## config.mk

```make
export PLATFORM = ihp-sg13g2
export DESIGN_NAME = multicycle_controller
export DESIGN_NICKNAME = d
export VERILOG_FILES = /design/src/rtl/riscv_ctrl_pkg.sv /design/src/rtl/alu_decoder.sv /design/src/rtl/multicycle_controller.sv
export SDC_FILE = /design/constraint.sdc
export NUM_CORES = 1
export LEC_CHECK = 0
export BUFFER_PORTS_ARGS = -buffer_cell sg13g2_buf_2
export CELL_PAD_IN_SITES_DETAIL_PLACEMENT = 1
export CELL_PAD_IN_SITES_GLOBAL_PLACEMENT = 2
export CORE_MARGIN = 20
export CORE_UTILIZATION = 30
export DETAILED_ROUTE_END_ITERATION = 10
export PLACE_DENSITY = 0.84
export REMOVE_ABC_BUFFERS = 1
export SLEW_MARGIN = 5
export SYNTH_ARGS = -nofsm -noshare
export SYNTH_HDL_FRONTEND = slang
export SYNTH_SLANG_ARGS = --single-unit
```

## constraint.sdc

```tcl
create_clock -name clk -period 1.8 [get_ports clk]
set_clock_uncertainty 0.1 [all_clocks]
set_input_delay 0.36 -clock clk [delete_from_list [all_inputs] [get_ports clk]]
set_output_delay 0.36 -clock clk [all_outputs]
set_load 0.005 [all_outputs]
```

## src/rtl/riscv_ctrl_pkg.sv

```systemverilog
// riscv_ctrl_pkg: shared encodings for the multicycle RV32I control unit
package riscv_ctrl_pkg;
  typedef enum logic [3:0] {
    ALU_ADD   = 4'b0000,
    ALU_SUB   = 4'b0001,
    ALU_AND   = 4'b0010,
    ALU_OR    = 4'b0011,
    ALU_SLT   = 4'b0101,
    ALU_SLL   = 4'b0110,
    ALU_SRL   = 4'b0111,
    ALU_XOR   = 4'b1000,
    ALU_SLTU  = 4'b1001,
    ALU_SRA   = 4'b1010,
    ALU_LUI   = 4'b1011,
    ALU_AUIPC = 4'b1100
  } alu_ctrl_t;
  typedef enum logic [3:0] {
    S_FETCH, S_DECODE, S_MEMADR, S_MEMREAD, S_MEMWB, S_MEMWRITE,
    S_EXECUTER, S_EXECUTEI, S_ALUWB, S_UPPER, S_JAL, S_BRANCH
  } statetype;
  localparam logic [6:0] OP_LOAD   = 7'b0000011;
  localparam logic [6:0] OP_STORE  = 7'b0100011;
  localparam logic [6:0] OP_R      = 7'b0110011;
  localparam logic [6:0] OP_I      = 7'b0010011;
  localparam logic [6:0] OP_BRANCH = 7'b1100011;
  localparam logic [6:0] OP_JAL    = 7'b1101111;
  localparam logic [6:0] OP_LUI    = 7'b0110111;
  localparam logic [6:0] OP_AUIPC  = 7'b0010111;
  localparam logic [1:0] ALUOP_ADD   = 2'b00;
  localparam logic [1:0] ALUOP_SUB   = 2'b01;
  localparam logic [1:0] ALUOP_FUNCT = 2'b10;
  localparam logic [1:0] ALUOP_UPPER = 2'b11;
  localparam logic [2:0] IMM_I = 3'b000;
  localparam logic [2:0] IMM_S = 3'b001;
  localparam logic [2:0] IMM_B = 3'b010;
  localparam logic [2:0] IMM_J = 3'b011;
  localparam logic [2:0] IMM_U = 3'b100;
  localparam logic [1:0] RES_ALUOUT    = 2'b00;
  localparam logic [1:0] RES_DATA      = 2'b01;
  localparam logic [1:0] RES_ALURESULT = 2'b10;
  localparam logic [1:0] SRCA_PC    = 2'b00;
  localparam logic [1:0] SRCA_OLDPC = 2'b01;
  localparam logic [1:0] SRCA_RD1   = 2'b10;
  localparam logic [1:0] SRCB_RD2   = 2'b00;
  localparam logic [1:0] SRCB_IMM   = 2'b01;
  localparam logic [1:0] SRCB_FOUR  = 2'b10;
  function automatic logic [2:0] imm_src(input logic [6:0] op);
    return op == OP_STORE ? IMM_S : op == OP_BRANCH ? IMM_B : op == OP_JAL ? IMM_J :
           (op == OP_LUI || op == OP_AUIPC) ? IMM_U : IMM_I;
  endfunction
endpackage

```

## src/rtl/alu_decoder.sv

```systemverilog
// alu_decoder: maps ALUOp/funct3/funct7b5/op[5] onto the ALU operation code
module alu_decoder
  import riscv_ctrl_pkg::*;
(
  input  logic [1:0] alu_op_i,
  input  logic [2:0] funct3_i,
  input  logic       funct7b5_i,
  input  logic       op5_i,
  output logic [3:0] alu_control_o
);
  alu_ctrl_t funct_ctrl;
  always_comb begin
    funct_ctrl = ALU_ADD;
    case (funct3_i)
      3'b000: funct_ctrl = (op5_i && funct7b5_i) ? ALU_SUB : ALU_ADD;
      3'b001: funct_ctrl = ALU_SLL;
      3'b010: funct_ctrl = ALU_SLT;
      3'b011: funct_ctrl = ALU_SLTU;
      3'b100: funct_ctrl = ALU_XOR;
      3'b101: funct_ctrl = funct7b5_i ? ALU_SRA : ALU_SRL;
      3'b110: funct_ctrl = ALU_OR;
      3'b111: funct_ctrl = ALU_AND;
    endcase
  end
  // op[5] alone separates LUI (0110111) from AUIPC (0010111)
  assign alu_control_o = alu_op_i == ALUOP_ADD ? ALU_ADD : alu_op_i == ALUOP_SUB ? ALU_SUB :
                         alu_op_i == ALUOP_FUNCT ? funct_ctrl : op5_i ? ALU_LUI : ALU_AUIPC;
endmodule

```

## src/rtl/multicycle_controller.sv

```systemverilog
// multicycle_controller: Moore FSM sequencing the multicycle RV32I datapath
module multicycle_controller
  import riscv_ctrl_pkg::*;
#(
  parameter int XLEN         = 32,
  parameter bit ILLEGAL_TRAP = 1'b1
) (
  input  logic       clk,
  input  logic       reset,
  input  logic [6:0] op,
  input  logic [2:0] funct3,
  input  logic       funct7b5,
  input  logic [3:0] Flags,
  input  logic       mem_ready,
  output logic       PCWrite,
  output logic       AdrSrc,
  output logic       MemWrite,
  output logic       IRWrite,
  output logic [1:0] ResultSrc,
  output logic [1:0] ALUSrcA,
  output logic [1:0] ALUSrcB,
  output logic [2:0] ImmSrc,
  output logic       RegWrite,
  output logic [3:0] ALUControl,
  output logic       illegal
);
  statetype state_q, state_d;
  logic [1:0] alu_op;
  logic pc_write, ir_write, mem_write, reg_write, ill, legal, lt, taken, unused_carry;
  if (XLEN != 32) begin : g_xlen
    $error("multicycle_controller only supports XLEN=32");
  end
  assign unused_carry = Flags[1];
  assign legal = op inside {OP_LOAD, OP_STORE, OP_R, OP_I, OP_BRANCH, OP_JAL, OP_LUI, OP_AUIPC};
  assign lt = Flags[3] ^ Flags[0];
  assign taken = funct3 == 3'b000 ? Flags[2] : funct3 == 3'b001 ? ~Flags[2] :
                 funct3 == 3'b100 ? lt : funct3 == 3'b101 ? ~lt : 1'b0;
  always_ff @(posedge clk or posedge reset)
    if (reset) state_q <= S_FETCH;
    else state_q <= state_d;
  always_comb begin
    state_d = S_FETCH;
    case (state_q)
      S_FETCH:    state_d = mem_ready ? S_DECODE : S_FETCH;
      S_DECODE:   state_d = (op == OP_LOAD || op == OP_STORE) ? S_MEMADR : op == OP_R ? S_EXECUTER :
                            op == OP_I ? S_EXECUTEI : op == OP_BRANCH ? S_BRANCH : op == OP_JAL ? S_JAL :
                            (op == OP_LUI || op == OP_AUIPC) ? S_UPPER : S_FETCH;
      S_MEMADR:   state_d = op[5] ? S_MEMWRITE : S_MEMREAD;
      S_MEMREAD:  state_d = mem_ready ? S_MEMWB : S_MEMREAD;
      S_MEMWRITE: state_d = mem_ready ? S_FETCH : S_MEMWRITE;
      S_EXECUTER, S_EXECUTEI, S_UPPER, S_JAL: state_d = S_ALUWB;
      default:    state_d = S_FETCH;
    endcase
  end
  always_comb begin
    pc_write = 1'b0;
    AdrSrc = 1'b0;
    mem_write = 1'b0;
    ir_write = 1'b0;
    ResultSrc = RES_ALUOUT;
    ALUSrcA = SRCA_PC;
    ALUSrcB = SRCB_RD2;
    ImmSrc = IMM_I;
    reg_write = 1'b0;
    alu_op = ALUOP_ADD;
    ill = 1'b0;
    case (state_q)
      S_FETCH: begin
        ResultSrc = RES_ALURESULT;
        ALUSrcB = SRCB_FOUR;
        ir_write = mem_ready;
        pc_write = mem_ready;
      end
      S_DECODE: begin
        ALUSrcA = SRCA_OLDPC;
        ALUSrcB = SRCB_IMM;
        ImmSrc = imm_src(op);
        ill = ILLEGAL_TRAP && !legal;
      end
      S_MEMADR, S_EXECUTEI: begin
        ALUSrcA = SRCA_RD1;
        ALUSrcB = SRCB_IMM;
        ImmSrc = imm_src(op);
        alu_op = state_q == S_EXECUTEI ? ALUOP_FUNCT : ALUOP_ADD;
      end
      S_MEMREAD: AdrSrc = 1'b1;
      S_MEMWRITE: begin
        AdrSrc = 1'b1;
        mem_write = 1'b1;
      end
      S_MEMWB: begin
        ResultSrc = RES_DATA;
        reg_write = 1'b1;
      end
      S_EXECUTER: begin
        ALUSrcA = SRCA_RD1;
        alu_op = ALUOP_FUNCT;
      end
      S_ALUWB: reg_write = 1'b1;
      S_UPPER: begin
        ALUSrcA = SRCA_OLDPC;
        ALUSrcB = SRCB_IMM;
        ImmSrc = IMM_U;
        alu_op = ALUOP_UPPER;
      end
      // ALUOut still holds PC+imm from DECODE; this cycle forms the link value
      S_JAL: begin
        ALUSrcA = SRCA_OLDPC;
        ALUSrcB = SRCB_FOUR;
        pc_write = 1'b1;
      end
      S_BRANCH: begin
        ALUSrcA = SRCA_RD1;
        alu_op = ALUOP_SUB;
        pc_write = taken;
      end
      default: ;
    endcase
  end
  alu_decoder u_alu_decoder (
    .alu_op_i     (alu_op),
    .funct3_i     (funct3),
    .funct7b5_i   (funct7b5),
    .op5_i        (op[5]),
    .alu_control_o(ALUControl)
  );
  assign PCWrite  = pc_write & ~reset;
  assign IRWrite  = ir_write & ~reset;
  assign MemWrite = mem_write & ~reset;
  assign RegWrite = reg_write & ~reset;
  assign illegal  = ill & ~reset;
endmodule

```

==> metrics.txt, run 1 <==
Port Buffers 35; max reg flops 4; Die Area 11600 um2; register area share after synthesis 14.2%; CTS tree built; first-pass GRT wire length around 6200 um; synthesized flop and latch total 4; synthesized cell area 1380 um2; Biggest register state_q; Lkg Pwr between 150 and 200 nW; CP arrival between 1 and 1.5 ns; CP startpoint kind flop; post-route setup slack 0.190 ns; Inserted Clock Buffers 3; r2r setup slk 0.65 ns; drt pass-1 iters 4; I/O pin cnt 37; largest family of logic cells by synthesized area simple AND/OR/NAND/NOR gates; outcome complete, no violations; Hold Fails Final Rpt 0; n_taps 0; initial drt markers 42; Placement Rows 17; synth warn 1; die width 108 um; Finished Core Util 39.2%; fill count 359; Req. time, crit path 1.34 ns; Starting Density 31.8%; Post CTS Setup Buffer Count 0; simple logic cell fraction of the synthesized area 49.7%; Metal4 Routed Length 34 um; Max Fclk 621 MHz; Post-layout nets around 180; maximum buffer depth of the clock tree 2; Post-route DRC 0; Final Critical Period ~1.6 ns; Post-Place Worst Slack 0.273 ns; DRT Metal2 WL 2280 um; Core Area 4320 um2; Synth Area per Inst approximately 12 um2; setup tns final 0 ns; Mapped Cells 118; Congestion Overflow GR 0; gp weighted congestion ~0.5; biggest regs state_q x4; critical path type reg -> out; share of cells above drive strength 1 30.2%; Metal3 wire len 1650 um; Final ANT Viol Nets 0; Inserted Diodes 0; Layout area overhead 23.2%; multiplexer share of the synthesized area roughly 2.6%; Worst-Margin Slew 0.166 ns; Yosys cell types 32; Slew headroom between 90% and 100%; Clock Tree Root buf_2; Avg WL per Cell 24.9 um; XOR/XNOR Fraction of Synth Area 5.28%; via count ~900; max-slew violations 0; IR drop worst, VDD 0.532 mV; Max Fanout on Critical Path 7; max-fanout violation count 0; highest routed layer Metal4; initial antenna violation count 0; MaxCap Viol Count 0; Tot GR Track Use 4.83%; Vias/cell 5.77; CTS sink cnt 4; Finish-stage setup viols 0; clock latency on the worst-skew pair roughly 0.14 ns; Tcrit/Tclk final around nine tenths; clk slew on worst S/H paths about 0.03 ns; CTS resizes 0; Detailed Place HPWL 3370 um; HP Class reg -> reg; vias in the first global route roughly 1000; H-tree lvl count 1; largest net degree at the start of global routing 9; Compound-Gate Fraction of Synth Area 18.9%; pwr/cell area 173 nW/um2; die height about 110 um; RSZ-0062 raised after global routing no; crit end category primary output; hold_buf cts 0; Post-synth top flop dfrbpq_1; Routed WL 3960 um
-- cell families (layout without fill, tap and decap cells) --
family / after synthesis / count (layout)
flip-flops: 4 / 4
XOR/XNOR: 5 / 5
multiplexers: 2 / 2
buffers and inverters: 13 / 54
AO/OA/AOI/OAI: 27 / 27
AND/OR/NAND/NOR: 67 / 67
-- synthesized netlist by cell type (3+ instances only) --
master / instances / area (um2)
nor2b_1: 12 / 109
inv_1: 9 / 49.0
xor2_1: 4 / 58.1
nor3_1: 10 / 90.7
nand3_1: 5 / 45.4
nor2_1: 6 / 43.5
nand2_1: 5 / 36.3
dfrbpq_1: 4 / 196
nand3b_1: 3 / 38.1
nand2b_1: 4 / 36.3
and3_1: 3 / 38.1
a21oi_1: 7 / 63.5
o21ai_1: 16 / 145
and2_1: 3 / 27.2
or2_1: 3 / 27.2
-- critical path, stage by stage, from the launching register on --
cell and delay [ns]:
dfrbpq_1 0.25, buf_1 0.17, nor2b_1 0.16, nand2_1 0.16
nand2b_1 0.12, o21ai_1 0.05, buf_2 0.10
-- per-layer routing --
metal	vias up	GRT usage (%)
Metal1	497	-
Metal2	413	13.1
Metal3	8	6.99
Metal4	0	0
Metal5	-	0
-- per-stage QoR --
step	instances	hold slack, ns	total power [mW]	cell area (um2)
after floorplan	114	0.284	0.188	1300
after global placement	156	0.256	0.237	1670
after detailed placement	156	0.249	0.241	1670
after CTS	159	0.259	0.295	1690
after global routing	159	0.298	0.311	1690
final	159	0.269	0.294	1690
-- where the power goes --
group / switching (mW) / internal, mW
Combinational: 0.0585 / 0.0513
Clock: 0.0216 / 0.0325
Sequential: 0.00489 / 0.125
Total: 0.0850 / 0.209
-- worst paths after layout --
| path | cells after the start | from | to |
|---|---|---|---|
| max in group asynchronous | 2 | reset | state_q[2] |
| worst max register to register | 5 | state_q[0] | state_q[0] |
| worst max-delay path | 6 | state_q[2] | ALUControl[2] |
| worst min register to register | 2 | state_q[1] | state_q[1] |
| min in group asynchronous | 2 | reset | state_q[1] |
| worst min-delay path | 2 | state_q[1] | state_q[1] |
-- cell usage in the layout, fill, tap and decap left out --
cell type and n:
a21o_1 2, a21oi_1 7, a21oi_2 1, a22oi_1 1
and2_1 3, and3_1 3, and4_1 1, buf_1 6
buf_2 39, dfrbpq_1 4, inv_1 9, mux2_1 2
nand2_1 5, nand2_2 1, nand2b_1 4, nand2b_2 1
nand3_1 5, nand3b_1 3, nand4_1 1, nor2_1 6
nor2b_1 12, nor2b_2 2, nor3_1 10, nor3_2 2
nor4_1 1, nor4_2 2, o21ai_1 16, or2_1 3
or4_1 2, xnor2_1 1, xor2_1 4
-- area by class of cell --
class / count / area (um2) / share of cell area [%]
timing repair buffer: 42 / 370 / 21.8
multi-input combinational: 101 / 1050 / 62.1
inverter: 9 / 49.0 / 2.89
clock buffer: 3 / 27.2 / 1.61
sequential: 4 / 196 / 11.6
No activity file was read; power rests on OpenSTA's default activity.
==> run 2: changes to the inputs <==
--- a/config.mk
+++ b/config.mk
@@ -13,6 +13,7 @@
 export DETAILED_ROUTE_END_ITERATION = 10
 export PLACE_DENSITY = 0.84
 export REMOVE_ABC_BUFFERS = 1
+export SKIP_CTS_REPAIR_TIMING = 1
 export SLEW_MARGIN = 5
 export SYNTH_ARGS = -nofsm -noshare
 export SYNTH_HDL_FRONTEND = slang
==> constraint.sdc (replaced) <==
create_clock -name clk -period 1.9 [get_ports clk]
set_clock_uncertainty 0.1 [all_clocks]
set_input_delay 0.38 -clock clk [delete_from_list [all_inputs] [get_ports clk]]
set_output_delay 0.38 -clock clk [all_outputs]
set_load 0.005 [all_outputs]
==> metrics.txt, run 2 (synthesized netlist as in run 1, its figures left out) <==
outcome complete, no violations; HP Class reg -> reg; Layout area overhead 23.1%; Placement Rows 17; Placed Cells incl. Taps 156; RSZ-0062 raised after global routing no; Psw 0.0809 mW; Final ANT Viol Nets 0; Core Area 4320 um2; MaxCap Viol Count 0; largest net degree at the start of global routing 9; clk slew on worst S/H paths 0.03 ns; via count 934; most frequent cells in the layout buf_2 (38), o21ai_1 (16), nor2b_1 (12); Post-route DRC 0; post-route cell area 1690 um2; initial antenna violation count 0; IR drop worst, VDD 0.408 mV; Final Critical Period approximately 1.6 ns; CTS tree built; max reg flops 4; Req. time, crit path 1.42 ns; I/O pin cnt 37; clock latency on the worst-skew pair 0.14 ns; die width 108 um; family with the most delay on the worst path simple AND/OR/NAND/NOR gates; Largest stage delay, worst path approximately 0.29 ns; Routed WL 3930 um; Post-layout nets ~180; setup tns final 0 ns; CP arrival 1.15 ns; share of cells above drive strength 1 29.6%; die height roughly 110 um; Switching Fraction between 20 and 30%; DP Area about 1700 um2; reg2reg start state_q[0]; gp weighted congestion 0.513; Detailed Place HPWL between 3000 and 4000 um; first-pass GRT wire length 6050 um; Avg WL per Cell 24.7 um; n_taps 0; vias in the first global route 988; CTS sink cnt 4; slowest CP cell dfrbpq_1; Clock power frac 18.9%; drt pass-1 iters 4; Max Fclk approximately 610 MHz; Finish-stage setup viols 0; internal power roughly 0.20 mW; pwr/cell area 164 nW/um2; Reg power frac 44.3%; H-tree lvl count 1; max-fanout violation count 0; worst path cell trace buf_1, nor2b_2, nand2_1, o21ai_1, buf_2; area of the multi-input gates 1050 um2; Buffers & Inverters on Critical Path 2; Worst Setup SP state_q[0]; Port Buffers 35; Starting Density 31.8%; fill count 352; maximum buffer depth of the clock tree 2; Vias/cell 5.87; Tot GR Track Use 4.73%; commonest non-fill, non-tap cell in the layout buf_2; Congestion Overflow GR 0; Lkg Pwr 154 nW; Slew headroom 92.6%; Clock Tree Root buf_2; CP startpoint kind flop; Gate power share between 30% and 40%; Inserted Clock Buffers 3; crit end category primary output; Biggest register state_q; max-slew violations 0; Inserted Diodes 0; Non-Filler Instances 159; Hold Fails Final Rpt 0; Die Area 11600 um2; Worst-Margin Slew 0.186 ns; WHS 0.262 ns; initial drt markers 35; biggest regs state_q x4; Register Area 196 um2; Max Fanout on Critical Path 8; Tcrit/Tclk final 85.7%; critical path type reg -> out; HP Start state_q[1]
[run 2: changes by cell type in the layout (fill, tap and decap cells not counted)]
cell   before  now
buf_1       6    7
buf_2      39   38
[run 2: cell type report]
type | instances | share of cell area, %
Inverter | 9 | 2.89
Sequential cell | 4 | 11.6
Timing Repair Buffer | 42 | 21.8
Clock buffer | 3 | 1.61
Multi-Input combinational cell | 101 | 62.2
[run 2: worst paths after layout]
check | to | slack [ns] | depth (start not counted)
max | ALUControl[2] | 0.27 | 5
min | state_q[1] | 0.26 | 2
max reg2reg | state_q[0] | 0.69 | 5
min reg2reg | state_q[1] | 0.26 | 2
max in group asynchronous | state_q[0] | 1.21 | 2
min in group asynchronous | state_q[3] | 0.47 | 2
[run 2: layer usage]
| metal | share of wire, % | vias up | wire [um] | GRT usage [%] |
|---|---|---|---|---|
| Metal1 | - | 498 | - | - |
| Metal3 | 43 | 2 | 1710 | 6.99 |
| Metal5 | 0 | - | 0 | 0 |
| Metal2 | 56 | 434 | 2220 | 12.6 |
| Metal4 | 0.076 | 0 | 3 | 0 |
[run 2: power by group through the flow]
stage | Clock (mW) | Combinational [mW] | Sequential [mW]
after CTS | 0.0520 | 0.104 | 0.123
after detailed placement | 0 | 0.104 | 0.124
after global placement | 0 | 0.100 | 0.124
after global routing | 0.0548 | 0.115 | 0.124
final | 0.0525 | 0.103 | 0.123
after floorplan | 0 | 0.0521 | 0.126
[run 2: metrics by stage]
step                setup slack [ns]  util, %  total power [mW]
floorplan                      0.572        -             0.178
global placement               0.365     38.6             0.224
CTS                            0.249     39.2             0.280
global route                   0.171     39.2             0.294
detailed placement             0.350     38.6             0.228
finish                         0.271     39.2             0.278
[run 2: worst register-to-register path: stages, from the launching register on]
cell and delay, ns:
dfrbpq_1 0.29, buf_1 0.15, nor2b_2 0.20, a21o_1 0.16
o21ai_1 0.07, o21ai_1 0.10
